File: config.mk
export PLATFORM = asap7
export DESIGN_NAME = vc_input_port_flat
export DESIGN_NICKNAME = d
export VERILOG_FILES = /design/src/rtl/noc_params.sv /design/src/rtl/vc_input_port_if.sv /design/src/rtl/vc_input_port_fifo.sv /design/src/rtl/vc_input_port.sv /design/src/flat_wrapper.sv
export SDC_FILE = /design/constraint.sdc
export NUM_CORES = 1
export LEC_CHECK = 0
export BUFFER_PORTS_ARGS = -buffer_cell BUFx4_ASAP7_75t_R
export CAP_MARGIN = 5
export CORE_MARGIN = 1
export CORE_UTILIZATION = 51
export CORNER = TC
export DETAILED_ROUTE_END_ITERATION = 6
export PLACE_DENSITY = 0.8
export SLEW_MARGIN = 10
export SYNTH_ARGS = -nofsm -noshare
export SYNTH_HDL_FRONTEND = slang
export SYNTH_SLANG_ARGS = --single-unit
File: constraint.sdc
# times in ps, capacitances in fF
create_clock -name clk -period 430 [get_ports clk]
set_clock_uncertainty 10 [all_clocks]
set_input_delay 86 -clock clk [delete_from_list [all_inputs] [get_ports clk]]
set_output_delay 86 -clock clk [all_outputs]
set_load 1 [all_outputs]
File: src/rtl/noc_params.sv
// Shared NoC types for the router input port: flit format, labels, ports, VC FSM states.
// Optional error tracking in vc_input_port is enabled by VC_INPUT_PORT_ERR_CHECK_EN.
package noc_params;

  localparam int VC_NUM  = 2;
  localparam int VC_SIZE = (VC_NUM > 1) ? $clog2(VC_NUM) : 1;
  localparam int DATA_W  = 16;

  typedef enum logic [1:0] {
    HEAD,
    BODY,
    TAIL,
    HEADTAIL
  } flit_label_t;

  typedef enum logic [2:0] {
    LOCAL,
    NORTH,
    SOUTH,
    WEST,
    EAST
  } port_t;

  typedef enum logic [1:0] {
    IDLE,
    VA,
    SA
  } vc_state_t;

  typedef struct packed {
    flit_label_t        flit_label;
    logic [VC_SIZE-1:0] vc_id;
    logic [DATA_W-1:0]  data;
  } flit_t;

  function automatic logic is_head(input flit_label_t l);
    return (l == HEAD) || (l == HEADTAIL);
  endfunction

  function automatic logic is_tail(input flit_label_t l);
    return (l == TAIL) || (l == HEADTAIL);
  endfunction

endpackage

File: src/rtl/vc_input_port_if.sv
// Link/allocator-side bundle of the VC input port.
// slave is the port itself, master is whoever drives the link and allocators.
interface vc_input_port_if
  #(parameter int VC_NUM = noc_params::VC_NUM);
  import noc_params::*;

  flit_t                           data_i;
  logic                            valid_flit_i;
  port_t                           out_port_i;
  logic [VC_NUM-1:0]               read_i;
  logic [VC_NUM-1:0]               vc_valid_i;
  logic [VC_NUM-1:0][VC_SIZE-1:0]  vc_new_i;

  flit_t                           data_o;
  logic                            valid_o;
  logic [VC_NUM-1:0]               va_request_o;
  logic [VC_NUM-1:0]               sa_request_o;
  port_t [VC_NUM-1:0]              out_port_o;
  logic [VC_NUM-1:0]               is_full_o;
  logic [VC_NUM-1:0]               is_empty_o;
  logic [VC_NUM-1:0]               error_o;

  modport slave (
    input  data_i, valid_flit_i, out_port_i,
    input  read_i, vc_valid_i, vc_new_i,
    output data_o, valid_o, va_request_o,
    output sa_request_o, out_port_o,
    output is_full_o, is_empty_o, error_o
  );

  modport master (
    output data_i, valid_flit_i, out_port_i,
    output read_i, vc_valid_i, vc_new_i,
    input  data_o, valid_o, va_request_o,
    input  sa_request_o, out_port_o,
    input  is_full_o, is_empty_o, error_o
  );

endinterface

File: src/rtl/vc_input_port_fifo.sv
// Per-VC flit FIFO; pop on empty and push on full (without pop) are ignored.
// Pointers wrap naturally, so BUFFER_SIZE must be a power of two.
module vc_fifo
  import noc_params::*;
#(
  parameter int BUFFER_SIZE = 8
) (
  input  logic  clk,
  input  logic  rst,
  input  logic  push,
  input  logic  pop,
  input  flit_t wdata,
  output flit_t head,
  output logic  full,
  output logic  empty
);

  localparam int PW = $clog2(BUFFER_SIZE);
  localparam int CW = $clog2(BUFFER_SIZE + 1);

  flit_t          mem [BUFFER_SIZE];
  logic [PW-1:0]  rd_ptr;
  logic [PW-1:0]  wr_ptr;
  logic [CW-1:0]  count;
  logic           do_push;
  logic           do_pop;

  assign full    = (count == CW'(BUFFER_SIZE));
  assign empty   = (count == '0);
  assign do_pop  = pop && !empty;
  assign do_push = push && (!full || do_pop);
  assign head    = mem[rd_ptr];

  // pointer and occupancy bookkeeping
  always_ff @(posedge clk or negedge rst) begin
    if (!rst) begin
      rd_ptr <= '0;
      wr_ptr <= '0;
      count  <= '0;
    end else begin
      if (do_push) wr_ptr <= wr_ptr + PW'(1);
      if (do_pop)  rd_ptr <= rd_ptr + PW'(1);
      if (do_push && !do_pop)
        count <= count + CW'(1);
      else if (do_pop && !do_push)
        count <= count - CW'(1);
    end
  end

  // flit storage, contents need no reset
  always_ff @(posedge clk) begin
    if (do_push) mem[wr_ptr] <= wdata;
  end

endmodule

File: src/rtl/vc_input_port.sv
// Router input port: VC_NUM FIFOs, per-VC IDLE/VA/SA FSM, route and downstream VC latch.
// Define VC_INPUT_PORT_ERR_CHECK_EN for sticky per-VC protocol error flags.
module vc_input_port
  import noc_params::*;
#(
  parameter int VC_NUM      = noc_params::VC_NUM,
  parameter int BUFFER_SIZE = 8
) (
  input logic           clk,
  input logic           rst,
  vc_input_port_if.slave bus
);

  vc_state_t [VC_NUM-1:0]          state;
  vc_state_t [VC_NUM-1:0]          state_nxt;
  flit_t [VC_NUM-1:0]              head;
  port_t [VC_NUM-1:0]              route;
  logic [VC_NUM-1:0][VC_SIZE-1:0]  dvc;
  logic [VC_NUM-1:0]               full;
  logic [VC_NUM-1:0]               empty;
  logic [VC_NUM-1:0]               wr_sel;
  logic [VC_NUM-1:0]               label_ok;
  logic [VC_NUM-1:0]               push;
  logic [VC_NUM-1:0]               pop;
  logic [VC_NUM-1:0]               rd_eff;
  logic [VC_NUM-1:0]               va_req;
  logic [VC_NUM-1:0]               sa_req;
  logic                            hd_in;
  logic                            rd_onehot0;
  flit_t                           out_flit;
  logic                            out_vld;

  assign hd_in      = is_head(bus.data_i.flit_label);
  assign rd_onehot0 =
    (bus.read_i & (bus.read_i - VC_NUM'(1))) == '0;

`ifdef VC_INPUT_PORT_ERR_CHECK_EN
  assign rd_eff = rd_onehot0 ? bus.read_i : '0;
`else
  assign rd_eff = bus.read_i & (~bus.read_i + VC_NUM'(1));
`endif

  for (genvar v = 0; v < VC_NUM; v++) begin : g_vc
    assign wr_sel[v] = bus.valid_flit_i &&
      (bus.data_i.vc_id == VC_SIZE'(v));
    assign label_ok[v] = hd_in ? (state[v] == IDLE)
                               : (state[v] != IDLE);
    assign pop[v] = rd_eff[v] && (state[v] == SA) && !empty[v];
    assign push[v] = wr_sel[v] && label_ok[v] &&
      (!full[v] || pop[v]);

    vc_fifo #(
      .BUFFER_SIZE(BUFFER_SIZE)
    ) u_fifo (
      .clk   (clk),
      .rst   (rst),
      .push  (push[v]),
      .pop   (pop[v]),
      .wdata (bus.data_i),
      .head  (head[v]),
      .full  (full[v]),
      .empty (empty[v])
    );
  end

  // per-VC packet state register
  always_ff @(posedge clk or negedge rst) begin
    if (!rst) begin
      for (int i = 0; i < VC_NUM; i++) state[i] <= IDLE;
    end else begin
      state <= state_nxt;
    end
  end

  // per-VC packet state transitions
  always_comb begin
    state_nxt = state;
    for (int i = 0; i < VC_NUM; i++) begin
      unique case (state[i])
        IDLE:    if (push[i]) state_nxt[i] = VA;
        VA:      if (bus.vc_valid_i[i]) state_nxt[i] = SA;
        SA:      if (pop[i] && is_tail(head[i].flit_label))
                   state_nxt[i] = IDLE;
        default: state_nxt[i] = IDLE;
      endcase
    end
  end

  // allocator requests decoded from state
  always_comb begin
    va_req = '0;
    sa_req = '0;
    for (int i = 0; i < VC_NUM; i++) begin
      va_req[i] = (state[i] == VA);
      sa_req[i] = (state[i] == SA) && !empty[i];
    end
  end

  // route latched on packet start, downstream VC on VA grant
  always_ff @(posedge clk or negedge rst) begin
    if (!rst) begin
      for (int i = 0; i < VC_NUM; i++) begin
        route[i] <= LOCAL;
        dvc[i]   <= '0;
      end
    end else begin
      for (int i = 0; i < VC_NUM; i++) begin
        if (push[i] && state[i] == IDLE)
          route[i] <= bus.out_port_i;
        if (state[i] == VA && bus.vc_valid_i[i])
          dvc[i] <= bus.vc_new_i[i];
      end
    end
  end

  // popped flit with vc_id rewritten to the downstream VC
  always_comb begin
    out_flit = '0;
    out_vld  = 1'b0;
    for (int i = 0; i < VC_NUM; i++) begin
      if (pop[i]) begin
        out_vld        = 1'b1;
        out_flit       = head[i];
        out_flit.vc_id = dvc[i];
      end
    end
  end

`ifdef VC_INPUT_PORT_ERR_CHECK_EN
  logic [VC_NUM-1:0] err;

  // sticky flag for dropped writes and ignored reads
  always_ff @(posedge clk or negedge rst) begin
    if (!rst) err <= '0;
    else      err <= err | (wr_sel & ~push) | (bus.read_i & ~pop);
  end

  assign bus.error_o = err;
`else
  assign bus.error_o = '0;
`endif

  assign bus.data_o       = out_flit;
  assign bus.valid_o      = out_vld;
  assign bus.va_request_o = va_req;
  assign bus.sa_request_o = sa_req;
  assign bus.out_port_o   = route;
  assign bus.is_full_o    = full;
  assign bus.is_empty_o   = empty;

endmodule

File: src/flat_wrapper.sv
// flat-port wrapper written by rule: the top's interface ports become plain ports
module vc_input_port_flat import noc_params::*;
#(
  parameter int VC_NUM      = noc_params::VC_NUM,
  parameter int BUFFER_SIZE = 8
)
  (clk, rst, bus_data_i, bus_valid_flit_i, bus_out_port_i, bus_read_i, bus_vc_valid_i, bus_vc_new_i, bus_data_o, bus_valid_o, bus_va_request_o, bus_sa_request_o, bus_out_port_o, bus_is_full_o, bus_is_empty_o, bus_error_o);
  vc_input_port_if #(.VC_NUM(VC_NUM)) bus_i ();
  input logic clk;
  input logic rst;
  input wire logic [$bits(bus_i.data_i)-1:0] bus_data_i;
  input wire logic [$bits(bus_i.valid_flit_i)-1:0] bus_valid_flit_i;
  input wire logic [$bits(bus_i.out_port_i)-1:0] bus_out_port_i;
  input wire logic [$bits(bus_i.read_i)-1:0] bus_read_i;
  input wire logic [$bits(bus_i.vc_valid_i)-1:0] bus_vc_valid_i;
  input wire logic [$bits(bus_i.vc_new_i)-1:0] bus_vc_new_i;
  output wire logic [$bits(bus_i.data_o)-1:0] bus_data_o;
  output wire logic [$bits(bus_i.valid_o)-1:0] bus_valid_o;
  output wire logic [$bits(bus_i.va_request_o)-1:0] bus_va_request_o;
  output wire logic [$bits(bus_i.sa_request_o)-1:0] bus_sa_request_o;
  output wire logic [$bits(bus_i.out_port_o)-1:0] bus_out_port_o;
  output wire logic [$bits(bus_i.is_full_o)-1:0] bus_is_full_o;
  output wire logic [$bits(bus_i.is_empty_o)-1:0] bus_is_empty_o;
  output wire logic [$bits(bus_i.error_o)-1:0] bus_error_o;
  assign bus_i.data_i = bus_data_i;
  assign bus_i.valid_flit_i = bus_valid_flit_i;
  assign bus_i.out_port_i = bus_out_port_i;
  assign bus_i.read_i = bus_read_i;
  assign bus_i.vc_valid_i = bus_vc_valid_i;
  assign bus_i.vc_new_i = bus_vc_new_i;
  assign bus_data_o = bus_i.data_o;
  assign bus_valid_o = bus_i.valid_o;
  assign bus_va_request_o = bus_i.va_request_o;
  assign bus_sa_request_o = bus_i.sa_request_o;
  assign bus_out_port_o = bus_i.out_port_o;
  assign bus_is_full_o = bus_i.is_full_o;
  assign bus_is_empty_o = bus_i.is_empty_o;
  assign bus_error_o = bus_i.error_o;
  vc_input_port #(.VC_NUM(VC_NUM), .BUFFER_SIZE(BUFFER_SIZE)) u_core (.clk(clk), .rst(rst), .bus(bus_i));
endmodule
File: asap7_excerpts/config.mk
# Excerpt of asap7/config.mk
# A value set with ?= is a default, which the design's own settings replace.
export DONT_USE_CELLS          = *x1p*_ASAP7* *xp*_ASAP7*
export DONT_USE_CELLS          += SDF* ICG*
export IO_PLACER_H             ?= M4
export IO_PLACER_V             ?= M5
export MIN_ROUTING_LAYER       ?= M2
export MIN_CLK_ROUTING_LAYER   ?= M4
export MAX_ROUTING_LAYER       ?= M7
File: asap7_excerpts/tech.lef
# Excerpt of asap7/lef/asap7_tech_1x_201209.lef
LAYER M2
  TYPE ROUTING ;
  DIRECTION HORIZONTAL ;
  WIDTH 0.018 ;
  PITCH 0.045 0.036 ;
END M2
LAYER M3
  TYPE ROUTING ;
  DIRECTION VERTICAL ;
  PITCH 0.036 ;
  WIDTH 0.018 ;
END M3
LAYER M4
  TYPE ROUTING ;
  DIRECTION HORIZONTAL ;
  PITCH 0.048 ;
  WIDTH 0.024 ;
END M4
LAYER M5
  TYPE ROUTING ;
  DIRECTION VERTICAL ;
  PITCH 0.048 ;
  WIDTH 0.024 ;
END M5
LAYER M6
  TYPE ROUTING ;
  DIRECTION HORIZONTAL ;
  PITCH 0.064 ;
  WIDTH 0.032 ;
END M6
LAYER M7
  TYPE ROUTING ;
  DIRECTION VERTICAL ;
  PITCH 0.064 ;
  WIDTH 0.032 ;
  TYPE ROUTING ;
  DIRECTION VERTICAL ;
END M7
# Excerpt of asap7/lef/asap7sc7p5t_28_R_1x_220121a.lef
SITE asap7sc7p5t
  CLASS CORE ;
  SIZE 0.054 BY 0.270 ;
END asap7sc7p5t
File: asap7_excerpts/setRC.tcl
# Excerpt of asap7/setRC.tcl
# kohm/um and fF/um, for estimates until the routed wires are extracted.
set_layer_rc -layer M2 -resistance 4.62311E-02 -capacitance 1.84542E-01
set_layer_rc -layer M3 -resistance 3.63251E-02 -capacitance 1.53955E-01
set_layer_rc -layer M4 -resistance 2.03083E-02 -capacitance 1.89434E-01
set_layer_rc -layer M5 -resistance 1.93005E-02 -capacitance 1.71593E-01
set_layer_rc -layer M6 -resistance 1.18619E-02 -capacitance 1.76146E-01
set_layer_rc -layer M7 -resistance 1.25311E-02 -capacitance 1.47030E-01
set_wire_rc -signal -resistance 3.23151E-02 -capacitance 1.73323E-01
set_wire_rc -clock -resistance 5.13971E-02 -capacitance 1.44549E-01
File: asap7_excerpts/cells.lib
/* An excerpt, not the whole library; the values are those that the flow read. It holds, for a
   selection of cell families, the type with the most instances after synthesis (run 1). Some cells
   of the worst setup path after layout (run 1) are included. Some of that path's arcs have their
   delay table, in full. Of an arc's conditions, only those that set its delay on the path are kept.
   All files have the units and conditions of the first. Everything else is left out. */
/* asap7/lib/NLDM/asap7sc7p5t_AO_RVT_TT_nldm_211120.lib.gz */
library (asap7sc7p5t_AO_RVT_TT_nldm_211120) {
  delay_model : table_lookup;
  capacitive_load_unit (1,ff);
  leakage_power_unit : "1pW";
  time_unit : "1ps";
  voltage_unit : "1V";
  input_threshold_pct_fall : 50;
  input_threshold_pct_rise : 50;
  nom_temperature : 25;
  nom_voltage : 0.7;
  output_threshold_pct_fall : 50;
  output_threshold_pct_rise : 50;
  slew_lower_threshold_pct_fall : 10;
  slew_lower_threshold_pct_rise : 10;
  slew_upper_threshold_pct_fall : 90;
  slew_upper_threshold_pct_rise : 90;
  operating_conditions (PVT_0P7V_25C) {
    process : 1;
    temperature : 25;
    voltage : 0.7;
  }
  lu_table_template (delay_template_7x7_x1) {
    variable_1 : input_net_transition;
    variable_2 : total_output_net_capacitance;
  }
  cell (AO21x1_ASAP7_75t_R) {
    area : 0.08748;
    leakage_power () {
      value : 121.333;
    }
    pin (Y) {
      direction : output;
      function : "(A1 * A2) + (B)";
      timing () {
        related_pin : "B";
        timing_sense : positive_unate;
        timing_type : combinational;
        when : "(!A1 * A2)";
        cell_fall (delay_template_7x7_x1) {
          index_1 ("5, 10, 20, 40, 80, 160, 320");
          index_2 ("0.72, 1.44, 2.88, 5.76, 11.52, 23.04, 46.08");
          values ( \
            "20.81, 23.8612, 29.1279, 38.7999, 57.5879, 94.9455, 169.559", \
            "22.0584, 25.1099, 30.3734, 40.0511, 58.8442, 96.2096, 170.819", \
            "24.6174, 27.6486, 32.9208, 42.6057, 61.4042, 98.7667, 173.379", \
            "28.9417, 32.0751, 37.433, 47.1668, 65.987, 103.329, 177.942", \
            "35.149, 38.4277, 43.9538, 53.8348, 72.8262, 110.203, 184.794", \
            "44.1108, 47.6239, 53.3742, 63.4855, 82.4563, 120.003, 194.66", \
            "57.3373, 61.3034, 67.5283, 77.9373, 96.9572, 134.506, 209.271" \
          );
        }
      }
    }
    pin (A1) {
      direction : input;
      capacitance : 0.556025;
    }
    pin (A2) {
      direction : input;
      capacitance : 0.57002;
    }
    pin (B) {
      direction : input;
      capacitance : 0.570737;
    }
  }
}
/* asap7/lib/NLDM/asap7sc7p5t_INVBUF_RVT_TT_nldm_220122.lib.gz */
library (asap7sc7p5t_INVBUF_RVT_TT_nldm_211120) {
  lu_table_template (delay_template_7x7_x1) {
    variable_1 : input_net_transition;
    variable_2 : total_output_net_capacitance;
  }
  cell (BUFx6f_ASAP7_75t_R) {
    area : 0.1458;
    pin (Y) {
      direction : output;
      function : "A";
      timing () {
        related_pin : "A";
        timing_sense : positive_unate;
        timing_type : combinational;
        cell_fall (delay_template_7x7_x1) {
          index_1 ("5, 10, 20, 40, 80, 160, 320");
          index_2 ("2.88, 5.76, 11.52, 23.04, 46.08, 92.16, 184.32");
          values ( \
            "15.8558, 18.1043, 21.8641, 28.5753, 41.4033, 66.7055, 117.228", \
            "17.6858, 19.9362, 23.7036, 30.4251, 43.2495, 68.5685, 119.083", \
            "21.2604, 23.4789, 27.2467, 33.9522, 46.7578, 72.028, 122.543", \
            "27.2737, 29.6023, 33.501, 40.2615, 53.0502, 78.4474, 128.971", \
            "35.5785, 38.1133, 42.1747, 49.1103, 61.9839, 87.2891, 137.748", \
            "46.8189, 49.6562, 54.0969, 61.3466, 74.2953, 99.6163, 150.213", \
            "62.2754, 65.5446, 70.569, 78.3292, 91.6669, 116.761, 167" \
          );
        }
      }
    }
    pin (A) {
      direction : input;
      capacitance : 1.20287;
    }
  }
  cell (INVx1_ASAP7_75t_R) {
    area : 0.04374;
    leakage_power () {
      value : 51.1588;
    }
    pin (Y) {
      direction : output;
      function : "!A";
    }
    pin (A) {
      direction : input;
      capacitance : 0.619928;
    }
  }
}
/* asap7/lib/NLDM/asap7sc7p5t_OA_RVT_TT_nldm_211120.lib.gz */
library (asap7sc7p5t_OA_RVT_TT_nldm_211120) {
  cell (OA21x2_ASAP7_75t_R) {
    area : 0.10206;
    leakage_power () {
      value : 177.822;
    }
    pin (Y) {
      direction : output;
      function : "(A1 * B) + (A2 * B)";
    }
    pin (A1) {
      direction : input;
      capacitance : 0.554684;
    }
    pin (A2) {
      direction : input;
      capacitance : 0.584891;
    }
    pin (B) {
      direction : input;
      capacitance : 0.572654;
    }
  }
}
/* asap7/lib/NLDM/asap7sc7p5t_SEQ_RVT_TT_nldm_220123.lib */
library (asap7sc7p5t_SEQ_RVT_TT_nldm_220123) {
  cell (DFFHQNx1_ASAP7_75t_R) {
    area : 0.2916;
    leakage_power () {
      value : 229.737;
    }
    pin (QN) {
      direction : output;
      function : "IQN";
    }
    pin (CLK) {
      direction : input;
      capacitance : 0.474736;
    }
    pin (D) {
      direction : input;
      capacitance : 0.558822;
    }
    ff (IQN,IQNN) {
      clocked_on : "CLK";
      next_state : "!D";
    }
  }
}
The excerpt's cells in the synthesized netlist (run 1) --
Instances and area:
- INVx1 | number 325, area of all instances 14.216 sq um
- DFFHQNx1 | number 288, area of all instances 83.981 sq um
- AO21x1 | number 215, area of all instances 18.808 sq um
- OA21x2 | number 165, area of all instances 16.840 sq um
- BUFx6f | number 2, area of all instances 0.292 sq um
- types not in the excerpt (32) | number 934, area of all instances 96.622 sq um
- total | number 1929, area of all instances 230.758 sq um

Cell delays on the worst setup path of the routed design (run 1) --
Loads are pin plus wire capacitance. Wire resistance can move a delay away from a plain table lookup.
Launch: kind register to output, clock arrival at the launching flip-flop 101.1 ps
Arc by arc:
- DFFASRHQNx1 | pins CLK->QN, edge in and out rise->fall, wire delay to the input 0.0 ps, slew at the input 15.4 ps, output load 2.66 fF, cell delay 69.3 ps
- BUFx6f | pins A->Y, edge in and out fall->fall, wire delay to the input 0.2 ps, slew at the input 37.0 ps, output load 12.77 fF, cell delay 32.3 ps
- BUFx6f | pins A->Y, edge in and out fall->fall, wire delay to the input 2.4 ps, slew at the input 22.5 ps, output load 11.88 fF, cell delay 27.8 ps
- OA211x2 | pins B->Y, edge in and out fall->fall, wire delay to the input 0.9 ps, slew at the input 19.3 ps, output load 1.04 fF, cell delay 38.8 ps
- OA21x2 | pins A1->Y, edge in and out fall->fall, wire delay to the input 0.1 ps, slew at the input 13.9 ps, output load 0.67 fF, cell delay 24.2 ps
- AO21x1 | pins B->Y, edge in and out fall->fall, wire delay to the input 0.1 ps, slew at the input 8.6 ps, output load 1.12 fF, cell delay 23.3 ps
- AO32x1 | pins B2->Y, edge in and out fall->fall, wire delay to the input 0.2 ps, slew at the input 15.1 ps, output load 2.16 fF, cell delay 37.9 ps
- BUFx4f | pins A->Y, edge in and out fall->fall, wire delay to the input 0.4 ps, slew at the input 21.9 ps, output load 1.23 fF, cell delay 21.8 ps
End of the path: data arrival time 380.9 ps, data required time 334.0 ps, slack -46.9 ps

==> results by group, run 1 <==
Timing
  • Fin. max-slew vios: 0
  • RSZ-0062 raised after global routing: true
  • Final Cycle Share: 111%
  • Slew @ Worst Pin: between 150 and 200 ps
  • Final Hold Slack: ~9.6 ps
  • Final hold vios: 0
  • Rel. slew slack: approximately half
  • FMAX: ~2100 MHz
  • Final setup vio count: 18
  • Final worst slack: -46.9 ps
  • Final min period: between 400 and 500 ps

Die
  • DIE HEIGHT: 23.3 um
  • Die area: between 500 and 600 um2
  • Std-Cell Rows: 78
  • DIE WIDTH: approximately 23 um
  • IO Count: 67
  • Starting Density: around half
  • Core area: between 400 and 500 um2

Yosys
  • Synth Register Bits: 320
  • Mapped Cells: between 1500 and 2000
  • Synth unique cells: 37
  • Post-synthesis xor/xnor area fraction: around 1.3%
  • Ys Warns: 1
  • Largest family of logic cells by synthesized area: compound AO/OA/AOI/OAI gates
  • Register area share after synthesis: a little over two fifths
  • Simple-gate share of the synthesized area: between 20% and 30%
  • Compound-gate portion of the synthesized area: roughly 24%
  • Mean Syn Cell Area: approximately 0.12 um2
  • Post-synthesis cell area: around 230 um2
  • Adder-cell share of the synthesized area: 0.177%

Critical path
  • Worst path arrival time: roughly 380 ps
  • Critical Path Source Type: flip-flop
  • Delay-heaviest family, CP: compound AO/OA/AOI/OAI gates
  • CP Capture Type: primary output
  • Critical Path Max Stage Delay: ~69 ps
  • Critical-path cell list: BUFx6f -> BUFx6f -> OA211x2 -> OA21x2 -> AO21x1 -> AO32x1 -> BUFx4f
  • Critical path required time: 334 ps
  • FF-to-FF Start: u_core.g_vc[1].u_fifo.count[2]
  • Worst path slowest cell: DFFASRHQNx1
  • Crit path max fanout: 17
  • Setup Crit Path Kind: flip-flop to primary output
  • CP dominant cell by count: BUFx6f
  • R2R setup slack: 30 ps
  • Crit path from: u_core.g_vc[0].u_fifo.rd_ptr[1]
  • Worst path bufs/invs: 3

Route
  • DR WL/cell: 2.39 um
  • Final antenna-violating net count: 0
  • Mean number of vias per cell: 7.99
  • Vias post-DR: around 17000
  • DR DRC count: 0
  • Initial DRC count: between 400 and 500
  • Drt first pass iters: 4
  • Total wire length: 5.20 mm

Final layout
  • Fin nets: 2030
  • Share of cells above drive strength 1: 28.6%
  • Fillers: about 2100
  • # diodes: 0
  • Core Util, Final: about 57%
  • Multi-input gate area: about 110 um2
  • Post-route cell area: about 250 um2
  • Layout area overhead: 9.60%
  • FF+latch area: roughly 96 um2

Pwr
  • P_leak: roughly 0.22 uW
  • PD cells: between 15000 and 20000 mW/mm2
  • VDD IR max: roughly 5900 uV

CTS
  • Clock Latency Late Sink: ~100 ps
  • Root buffer cell: BUFx4
  • # clock sinks: 320
  • CTS tree: done
  • # H-tree levels: 2
  • Cts bufs inserted: 40
  • CTS Buffer Depth: 3
  • Clock slew at reported path FFs: ~15 ps

GRT
  • Vias in the first global route: approximately 15000
  • Overflow left after global routing: 0
  • Pin count of the biggest net entering global routing: 46
  • Tot GR Track Use: between 10% and 20%
  • First-pass GRT wire length: between 7 and 8 mm

Run status
  • Status: finished, violations left
  • Violated checks: negative setup slack

Placed design
  • Area after DPL: 237 um2
  • Dpl ws: 34.1 ps
  • Port-buffer cells: between 60 and 70
  • Routability cong.: roughly 0.57
  • DP HPWL: approximately 3.2 mm

Hold path
  • Hold path startpoint: bus_vc_valid_i[1]
  • Hold WC Path Type: input port to flip-flop

Flow run
  • Number of max-cap violations: 0
==> cell type report <==
| cell class | count | area share, % |
|---|---|---|
| clock buffers | 65 | 3.59 |
| clock inverters | 4 | 0.115 |
| inverters | 325 | 5.65 |
| multi-input cells | 1108 | 42.4 |
| flip-flops and latches | 320 | 38.0 |
| well taps | 156 | 1.80 |
| tie cells | 34 | 0.588 |
| repair buffers | 168 | 7.84 |
==> flip-flops by register name (all words and copies together), names as in the netlist <==
| name | flops |
|---|---|
| u_core.g_vc.u_fifo.wr_ptr | 6 |
| u_core.g_vc.u_fifo.count | 8 |
| u_core.g_vc.u_fifo.mem | 288 |
| u_core.bus.out_port_o | 6 |
| u_core.g_vc.u_fifo.rd_ptr | 6 |
| u_core.state | 4 |
| u_core.dvc | 2 |
==> timing repair <==
item	4_1_cts	5_1_grt
hold buffers	7	2
hold endpoints to repair	36	2
pin swaps	35	5
gates cloned	14	1
setup buffers	10	2
gates resized for setup	73	13
setup endpoints to repair	20	20
==> placed cells by master, fill, tap and decap left out, types with 3 or more instances in the layout <==
cell type / instances
AND5x1: 3
TIEHIx1: 32
OA211x2: 127
AND2x2: 8
BUFx6f: 18
BUFx8: 36
BUFx4: 52
NAND2x1: 146
AO21x1: 215
BUFx12f: 7
AO32x1: 18
OAI21x1: 4
DFFASRHQNx1: 32
BUFx2: 25
INVx1: 323
INVx3: 5
OA21x2: 165
OR2x2: 5
AO21x2: 10
DFFHQNx1: 288
BUFx10: 6
OR4x1: 19
NOR2x1: 29
BUFx16f: 4
AND4x1: 23
AND3x1: 141
XNOR2x2: 17
OR3x1: 156
BUFx3: 59
AO22x1: 3
BUFx4f: 25
==> power breakdown <==
group / internal (uW) / total (uW) / switching [uW]
clock: 387 / 705 / 318
combinational: 1210 / 2320 / 1120
sequential: 1640 / 1860 / 224
total: 3230 / 4890 / 1660
==> layer usage <==
metal / routed length [um] / part of all wire (%) / track usage [%] / vias up
M6: 0 / 0 / 0 / 0
M2: 1790 / 34 / 27.1 / 9383
M4: 762 / 15 / 2.79 / 112
M5: 123 / 2.4 / 2.19 / 0
M1: - / - / - / 6535
M3: 2530 / 49 / 23.4 / 1393
M7: 0 / 0 / 0 / -
==> tightest hold or removal path, delay by kind of cell <==
family | cells | cell delay, ps
buf+inv | 2 | 27
compound gates | 1 | 21
==> per-stage QoR <==
step	std cells	TNS, ps	power (uW)
6_report	2180	-787	4890
5_1_grt	2180	-1067	5030
4_1_cts	2175	-792	4850
3_5_place_dp	2075	0	4010
3_3_place_gp	2075	0	3980
2_1_floorplan	1961	0	3730
==> worst paths after layout <==
check | to | cells after the start
worst max-delay path | bus_data_o[0] | 7
worst min-delay path | u_core.state[2] | 3
worst max register to register | u_core.g_vc[1].u_fifo.mem[1][9] | 7
worst min register to register | u_core.g_vc[1].u_fifo.mem[1][4] | 2
max in group asynchronous | u_core.bus.out_port_o[5] | 4
min in group asynchronous | u_core.g_vc[1].u_fifo.rd_ptr[1] | 3
==> synthesized netlist by cell type, drive strengths merged <==
master	instances	area (um2)
AO22	3	0.394
AOI211	1	0.175
AND3	143	12.5
FA	2	0.408
AO221	2	0.292
OA211	127	14.8
AND2	8	0.700
BUF	174	13.3
NOR3	1	0.160
TIEHI	1	0.0437
AOI22	1	0.146
AOI221	1	0.204
OAI21	4	0.467
OAI22	1	0.146
NOR2	29	2.54
OR5	1	0.117
AO21	225	19.8
AO211	1	0.233
AND5	3	0.350
XNOR2	17	2.73
TIELO	1	0.0437
AND4	23	2.35
OR3	156	13.6
AO32	18	2.10
AOI21	2	0.233
OA21	165	16.8
DFFHQN	288	84.0
NAND2	147	12.9
OR2	5	0.437
NAND3	1	0.160
INV	325	14.2
OR4	20	2.04
XOR2	1	0.160
DFFASRHQN	32	12.1
==> cell families (layout without fill, tap and decap cells) <==
logic type	after synthesis	in the layout
xor gates and xnor gates	18	18
buffers and inverters	499	562
other	2	34
AOI/OAI and AO/OA	551	551
and+or+nand+nor	537	537
DFF	320	320
adders and majority gates	2	2
Note: power is estimated with default switching activity, not from simulation.
==> run 2: changes to the inputs <==
--- a/config.mk
+++ b/config.mk
@@ -11,7 +11,7 @@
 export CORE_UTILIZATION = 51
 export CORNER = TC
 export DETAILED_ROUTE_END_ITERATION = 6
-export PLACE_DENSITY = 0.8
+export PLACE_DENSITY = 0.7
 export SLEW_MARGIN = 10
 export SYNTH_ARGS = -nofsm -noshare
 export SYNTH_HDL_FRONTEND = slang
==> constraint.sdc (replaced) <==
# times in ps, capacitances in fF
create_clock -name clk -period 530 [get_ports clk]
set_clock_uncertainty 10 [all_clocks]
set_input_delay 106 -clock clk [delete_from_list [all_inputs] [get_ports clk]]
set_output_delay 106 -clock clk [all_outputs]
set_load 1 [all_outputs]
==> run 2 against run 1 <==
Effect of this change:
- flip-flop and latch count stayed put
- global-route usage is 0.060 points lower
- cell count is 2.6% lower
- combinational power is 24% lower
- register-to-register slack better by 37 ps
- the run now ends clean
- sequential share of layout area is 0.97 points higher
- non-clock buffer count is 58 lower
- die area stayed put
- worst hold slack worse by 0.39 ps
- clock-buffer cell count is 5 higher
- power is 20% lower
- worst setup slack better by 53 ps
==> results by group, run 2 (synthesized netlist as in run 1, its figures left out) <==
GRT
  • Pin count of the biggest net entering global routing: roughly 140
  • First-pass GRT wire length: just under 8 mm
  • Tot GR Track Use: between 10% and 20%
  • Overflow left after global routing: 0
  • Vias in the first global route: around 15000

CTS
  • Clock Latency Late Sink: approximately 100 ps
  • Clock slew at reported path FFs: approximately 16 ps
  • # clock sinks: 320
  • CTS tree: done
  • Cts bufs inserted: between 40 and 50
  • # H-tree levels: 2
  • Root buffer cell: BUFx4
  • CTS Buffer Depth: 3
  • Hold Buf Count CTS: 0

Final layout
  • Layout area overhead: 6.87%
  • Core Util, Final: between 50% and 60%
  • # diodes: 0
  • Share of cells above drive strength 1: a little over a quarter
  • Regs by FF count: u_core.g_vc.u_fifo.mem (288), u_core.g_vc.u_fifo.count (8)
  • Multi-input gate area: around 110 um2
  • Fillers: around 2300
  • Largest register FFs: 288
  • Most frequent cells in the layout: INVx1 (322), DFFHQNx1 (288), AO21x1 (215), OA21x2 (165), OR3x1 (156)
  • Fin nets: around 2000
  • Register with the most flip-flops: u_core.g_vc.u_fifo.mem
  • Fin cells: 2124
  • Commonest non-fill, non-tap cell in the layout: INVx1
  • FF+latch area: 96.1 um2

Critical path
  • Crit path max fanout: 70
  • R2r endpoint: u_core.g_vc[0].u_fifo.mem[2][0]
  • Worst path arrival time: between 400 and 500 ps
  • Critical Path Source Type: flip-flop
  • FF-to-FF path depth: 6
  • R2R setup slack: 67 ps
  • Critical path required time: 414 ps
  • CP Capture Type: primary output
  • Setup Crit Path Kind: flip-flop to primary output
  • FF-to-FF Start: u_core.g_vc[0].u_fifo.count[0]

Die
  • Std-Cell Rows: 78
  • Core area: 447 um2
  • DIE HEIGHT: between 20 and 25 um
  • Die area: between 500 and 600 um2
  • Starting Density: 51.6%
  • IO Count: 67
  • DIE WIDTH: about 23 um

Timing
  • Slew @ Worst Pin: about 180 ps
  • Final hold vios: 0
  • Final min period: around 520 ps
  • Final Cycle Share: between 90% and 100%
  • Rel. slew slack: between 40 and 50%
  • Final setup vio count: 0
  • Final Hold Slack: approximately 9 ps
  • Fin. max-slew vios: 0
  • RSZ-0062 raised after global routing: true
  • Setup TNS: 0 ps
  • FMAX: 1910 MHz

Placed design
  • Routability cong.: ~0.6
  • Inst Count DP: roughly 2000
  • Port-buffer cells: 64
  • DP HPWL: ~3.2 mm

Hold path
  • Hold WC Path Type: input port to asynchronous set/reset pin

Route
  • Mean number of vias per cell: around 8.0
  • DR DRC count: 0
  • DR WL/cell: roughly 2.5 um
  • Total wire length: 5.24 mm
  • Initial DRC count: just over 400
  • Drt first pass iters: 6
  • Final antenna-violating net count: 0
  • Vias post-DR: about 17000

Flow run
  • Number of max-cap violations: 0

Pwr
  • PD cells: 15800 mW/mm2
  • P_leak: about 0.21 uW
  • VDD IR max: a little over 5000 uV
  • Total power: 3890 uW

Run status
  • Status: completed
==> run 2: worst max-delay path by stage <==
stage	from	slack (ps)	cells after the start	end
after CTS	u_core.g_vc[0].u_fifo.rd_ptr[0]	0.1	7	bus_data_o[8]
after detailed placement	bus_data_i[17]	82	7	u_core.g_vc[0].u_fifo.mem[2][18]
after floorplan	bus_data_i[17]	126	8	u_core.g_vc[0].u_fifo.mem[7][0]
final	u_core.g_vc[1].u_fifo.rd_ptr[0]	6	6	bus_data_o[9]
after global placement	bus_data_i[17]	83	7	u_core.g_vc[0].u_fifo.mem[2][18]
after global routing	u_core.g_vc[1].u_fifo.rd_ptr[0]	-9	6	bus_data_o[9]
==> run 2: critical path: stages, from the launching register on <==
cell	delay, ps
DFFASRHQNx1	61
BUFx6f	25
BUFx24	28
OA211x2	61
OR3x1	34
AO32x1	38
BUFx4f	21
==> run 2: layer usage <==
layer / global-route usage, % / vias up / wire, um / part of all wire, %
M2: 27.4 / 9304 / 2000 / 38
M6: 0 / 0 / 0 / 0
M4: 2.28 / 104 / 562 / 11
M5: 2.18 / 0 / 113 / 2.2
M7: 0 / - / 0 / 0
M1: - / 6422 / - / -
M3: 23.3 / 1134 / 2570 / 49
==> run 2: area by class of cell <==
cell class	count	share of cell area, %
inverters	325	5.79
repair buffers	110	5.26
clock inverters	1	0.0296
multi-input cells	1108	43.5
tie cells	34	0.603
flip-flops and latches	320	39.0
clock buffers	70	4.01
well taps	156	1.84
==> run 2: timing repair <==
item                       in CTS  in global routing
setup endpoints to repair      18                 18
setup buffers                   0                  6
gates resized for setup         8                 15
pin swaps                       0                 15
gates cloned                    0                  4
==> run 2: through the flow <==
| step | setup slack, ps | area [um2] |
|---|---|---|
| floorplan | 126 | 232 |
| global placement | 82.7 | 234 |
| detailed placement | 81.9 | 234 |
| CTS | 0.133 | 244 |
| global route | -8.79 | 247 |
| finish | 5.86 | 247 |
==> run 2: power breakdown <==
group	total, uW	switching, uW	internal, uW
Combinational	1770	866	903
Sequential	1520	195	1330
Clock	601	261	340
Total	3890	1320	2570
==> run 3: changes to the inputs <==
--- a/config.mk
+++ b/config.mk
@@ -5,6 +5,7 @@
 export SDC_FILE = /design/constraint.sdc
 export NUM_CORES = 1
 export LEC_CHECK = 0
+export ABC_AREA = 1
 export BUFFER_PORTS_ARGS = -buffer_cell BUFx4_ASAP7_75t_R
 export CAP_MARGIN = 5
 export CORE_MARGIN = 1
==> run 3 against run 2 <==
Effect of this change:
- register-to-register slack better by 71 ps
- critical path depth rose by 1
- critical endpoint is now bus_data_o[12]
- clock power shrank 6.7%
- combinational power rose by 7%
- largest cell class unchanged
- non-clock buffer count increased by 8
- power grew 4.4%
- sequential share of layout area is 2.8 points lower
==> results by group, run 3 <==
Critical path
  • FF-to-FF path depth: 10
  • R2R setup slack: 138 ps
  • FF-to-FF Start: u_core.state[0]
  • Worst path arrival time: between 400 and 500 ps
  • R2r endpoint: u_core.g_vc[0].u_fifo.mem[2][7]
  • Crit path from: u_core.g_vc[0].u_fifo.rd_ptr[0]
  • Critical path endpoint: bus_data_o[12]
  • Setup Crit Path Kind: flip-flop to primary output
  • Critical path required time: slightly above 400 ps
  • CP Capture Type: primary output
  • Critical Path Source Type: flip-flop
  • Crit path max fanout: 73

Timing
  • Final Hold Slack: ~19 ps
  • FMAX: slightly below 2000 MHz
  • Final Cycle Share: 97.7%
  • Final setup vio count: 0
  • Rel. slew slack: a little under a quarter
  • Fin. max-slew vios: 0
  • Final min period: between 500 and 600 ps
  • Slew @ Worst Pin: between 200 and 250 ps
  • Setup TNS: 0 ps
  • RSZ-0062 raised after global routing: false
  • Final hold vios: 0

Die
  • DIE WIDTH: ~24 um
  • DIE HEIGHT: roughly 24 um
  • Die area: approximately 590 um2
  • Core area: 493 um2
  • IO Count: 67
  • Std-Cell Rows: between 80 and 90
  • Starting Density: 51.5%

Final layout
  • Fin nets: 2046
  • FF+latch area: 96.1 um2
  • Register with the most flip-flops: u_core.g_vc.u_fifo.mem
  • Multi-input gate area: 138 um2
  • Share of cells above drive strength 1: about a tenth
  • Fillers: between 2000 and 3000
  • Commonest non-fill, non-tap cell in the layout: AO21x1
  • Largest register FFs: approximately 290
  • Core Util, Final: 54.0%
  • Layout area overhead: 4.85%
  • # diodes: 0
  • Most frequent cells in the layout: AO21x1 (472), NAND2x1 (314), DFFHQNx1 (288), OR3x1 (220), NAND3x1 (112)
  • Regs by FF count: u_core.g_vc.u_fifo.mem (288), u_core.g_vc.u_fifo.count (8)

Route
  • Total wire length: 5.38 mm
  • Initial DRC count: approximately 340
  • DR WL/cell: about 2.5 um
  • Drt first pass iters: 5
  • Mean number of vias per cell: 7.95
  • Vias post-DR: around 17000
  • Final antenna-violating net count: 0
  • DR DRC count: 0

Placed design
  • DP HPWL: roughly 3.4 mm
  • Routability cong.: ~0.55
  • Port-buffer cells: 64

CTS
  • Clock slew at reported path FFs: around 16 ps
  • Root buffer cell: BUFx8
  • CTS tree: done
  • # clock sinks: 320
  • # H-tree levels: 1
  • Cts bufs inserted: 19
  • CTS Buffer Depth: 3
  • Clock Latency Late Sink: 87 ps

Yosys
  • Synth Register Bits: 320
  • Synth unique cells: 31
  • Register area share after synthesis: between 30% and 40%
  • Post-synthesis cell area: around 250 um2
  • Area leader, netlist: DFFHQNx1
  • Post-synth top cells: AO21x1 (472), NAND2x1 (314), DFFHQNx1 (288)
  • Ys Warns: 1
  • Mean Syn Cell Area: approximately 0.12 um2
  • Synth top area cells: DFFHQNx1 (33%), AO21x1 (16%), NAND2x1 (11%)
  • Mapped Cells: approximately 2000
  • Synth top area share: between 30 and 40%
  • Asr flop ratio synth: roughly 10%
  • Count leader, synth: AO21x1
  • Ys flop type: DFFHQNx1

Pwr
  • VDD IR max: 5160 uV
  • P_leak: 0.206 uW
  • PD cells: around 15000 mW/mm2

GRT
  • First-pass GRT wire length: 8.31 mm
  • Vias in the first global route: 15611
  • Overflow left after global routing: 0
  • Pin count of the biggest net entering global routing: 74
  • Tot GR Track Use: between 10% and 20%

Run status
  • Status: completed

Hold path
  • Hold WC Path Type: input port to asynchronous set/reset pin

Flow run
  • Number of max-cap violations: 0
[run 3: cell count changes after synthesis, moves of 74 or more]
cell,delta
OA21x2,-165
OA211x2,-127
AO21x1,+257
INVx1,-223
AND3x1,-119
NAND3x1,+111
NAND2x1,+167
OAI21x1,+74
[run 3: timing repair]
action,in CTS,in global routing
setup buffers,0,3
endpoints found under the setup margin,11,15
hold buffers,0,0
gates resized for setup,1,1
[run 3: worst min path at each step]
stage / slack (ps) / depth (start not counted) / startpoint / end
finish: 19 / 1 / rst / u_core.bus.out_port_o[2]
global route: 19 / 1 / rst / u_core.bus.out_port_o[1]
CTS: 18 / 1 / rst / u_core.bus.out_port_o[1]
detailed placement: 42 / 1 / u_core.g_vc[1].u_fifo.mem[6][3] / u_core.g_vc[1].u_fifo.mem[6][3]
global placement: 42 / 1 / u_core.g_vc[1].u_fifo.mem[6][9] / u_core.g_vc[1].u_fifo.mem[6][9]
floorplan: 40 / 1 / u_core.g_vc[1].u_fifo.mem[6][18] / u_core.g_vc[1].u_fifo.mem[6][18]
[run 3: logic make-up (layout without fill, tap and decap cells)]
logic type / Yosys count / count (layout) / synth area share [%]
flops: 320 / 320 / 37.9
compound gates: 604 / 604 / 22.6
other cells: 2 / 34 / 0.0345
xor+xnor: 15 / 15 / 0.949
fa+ha+maj: 2 / 2 / 0.161
buf+inv: 297 / 257 / 7.52
simple gates: 793 / 793 / 30.8
[run 3: cell type report]
type                            count  share of cell area (%)
Clock buffer                       30                    2.91
Clock inverter                      3                  0.0932
Inverter                          106                    1.80
Multi-Input combinational cell   1414                    52.0
Sequential cell                   320                    36.2
Tap cell                          164                    1.80
Tie cell                           34                   0.559
Timing Repair Buffer              118                    4.67
[run 3: worst max-delay path, stage by stage, from the launching register on]
cell         delay (ps)
DFFASRHQNx1          72
BUFx6f               54
AO21x1               41
AO21x1               22
AO21x1               22
AO21x1               28
NAND2x1              18
BUFx4                26
[run 3: routing by layer]
| metal | up-vias | wire length (um) | part of all wire [%] | track usage (%) |
|---|---|---|---|---|
| M7 | - | 0 | 0 | 0 |
| M6 | 0 | 0 | 0 | 0 |
| M5 | 0 | 98 | 1.8 | 1.40 |
| M4 | 86 | 479 | 8.9 | 1.56 |
| M3 | 929 | 2700 | 50 | 22.9 |
| M2 | 9655 | 2110 | 39 | 26.6 |
| M1 | 6743 | - | - | - |
[run 3: stage by stage]
stage	cells	worst slack [ps]	cell area [um2]	power [uW]
floorplan	2065	123	255	3280
global placement	2153	58.0	258	3500
detailed placement	2153	54.2	258	3520
CTS	2186	1.73	266	4060
global route	2189	0.905	266	4200
finish	2189	12.3	266	4060
[run 3: power by group]
group	internal (uW)	leakage (uW)	switching, uW	total [uW]
Combinational	799	0.122	1090	1890
Sequential	1380	0.0714	234	1610
Clock	307	0.0122	254	561
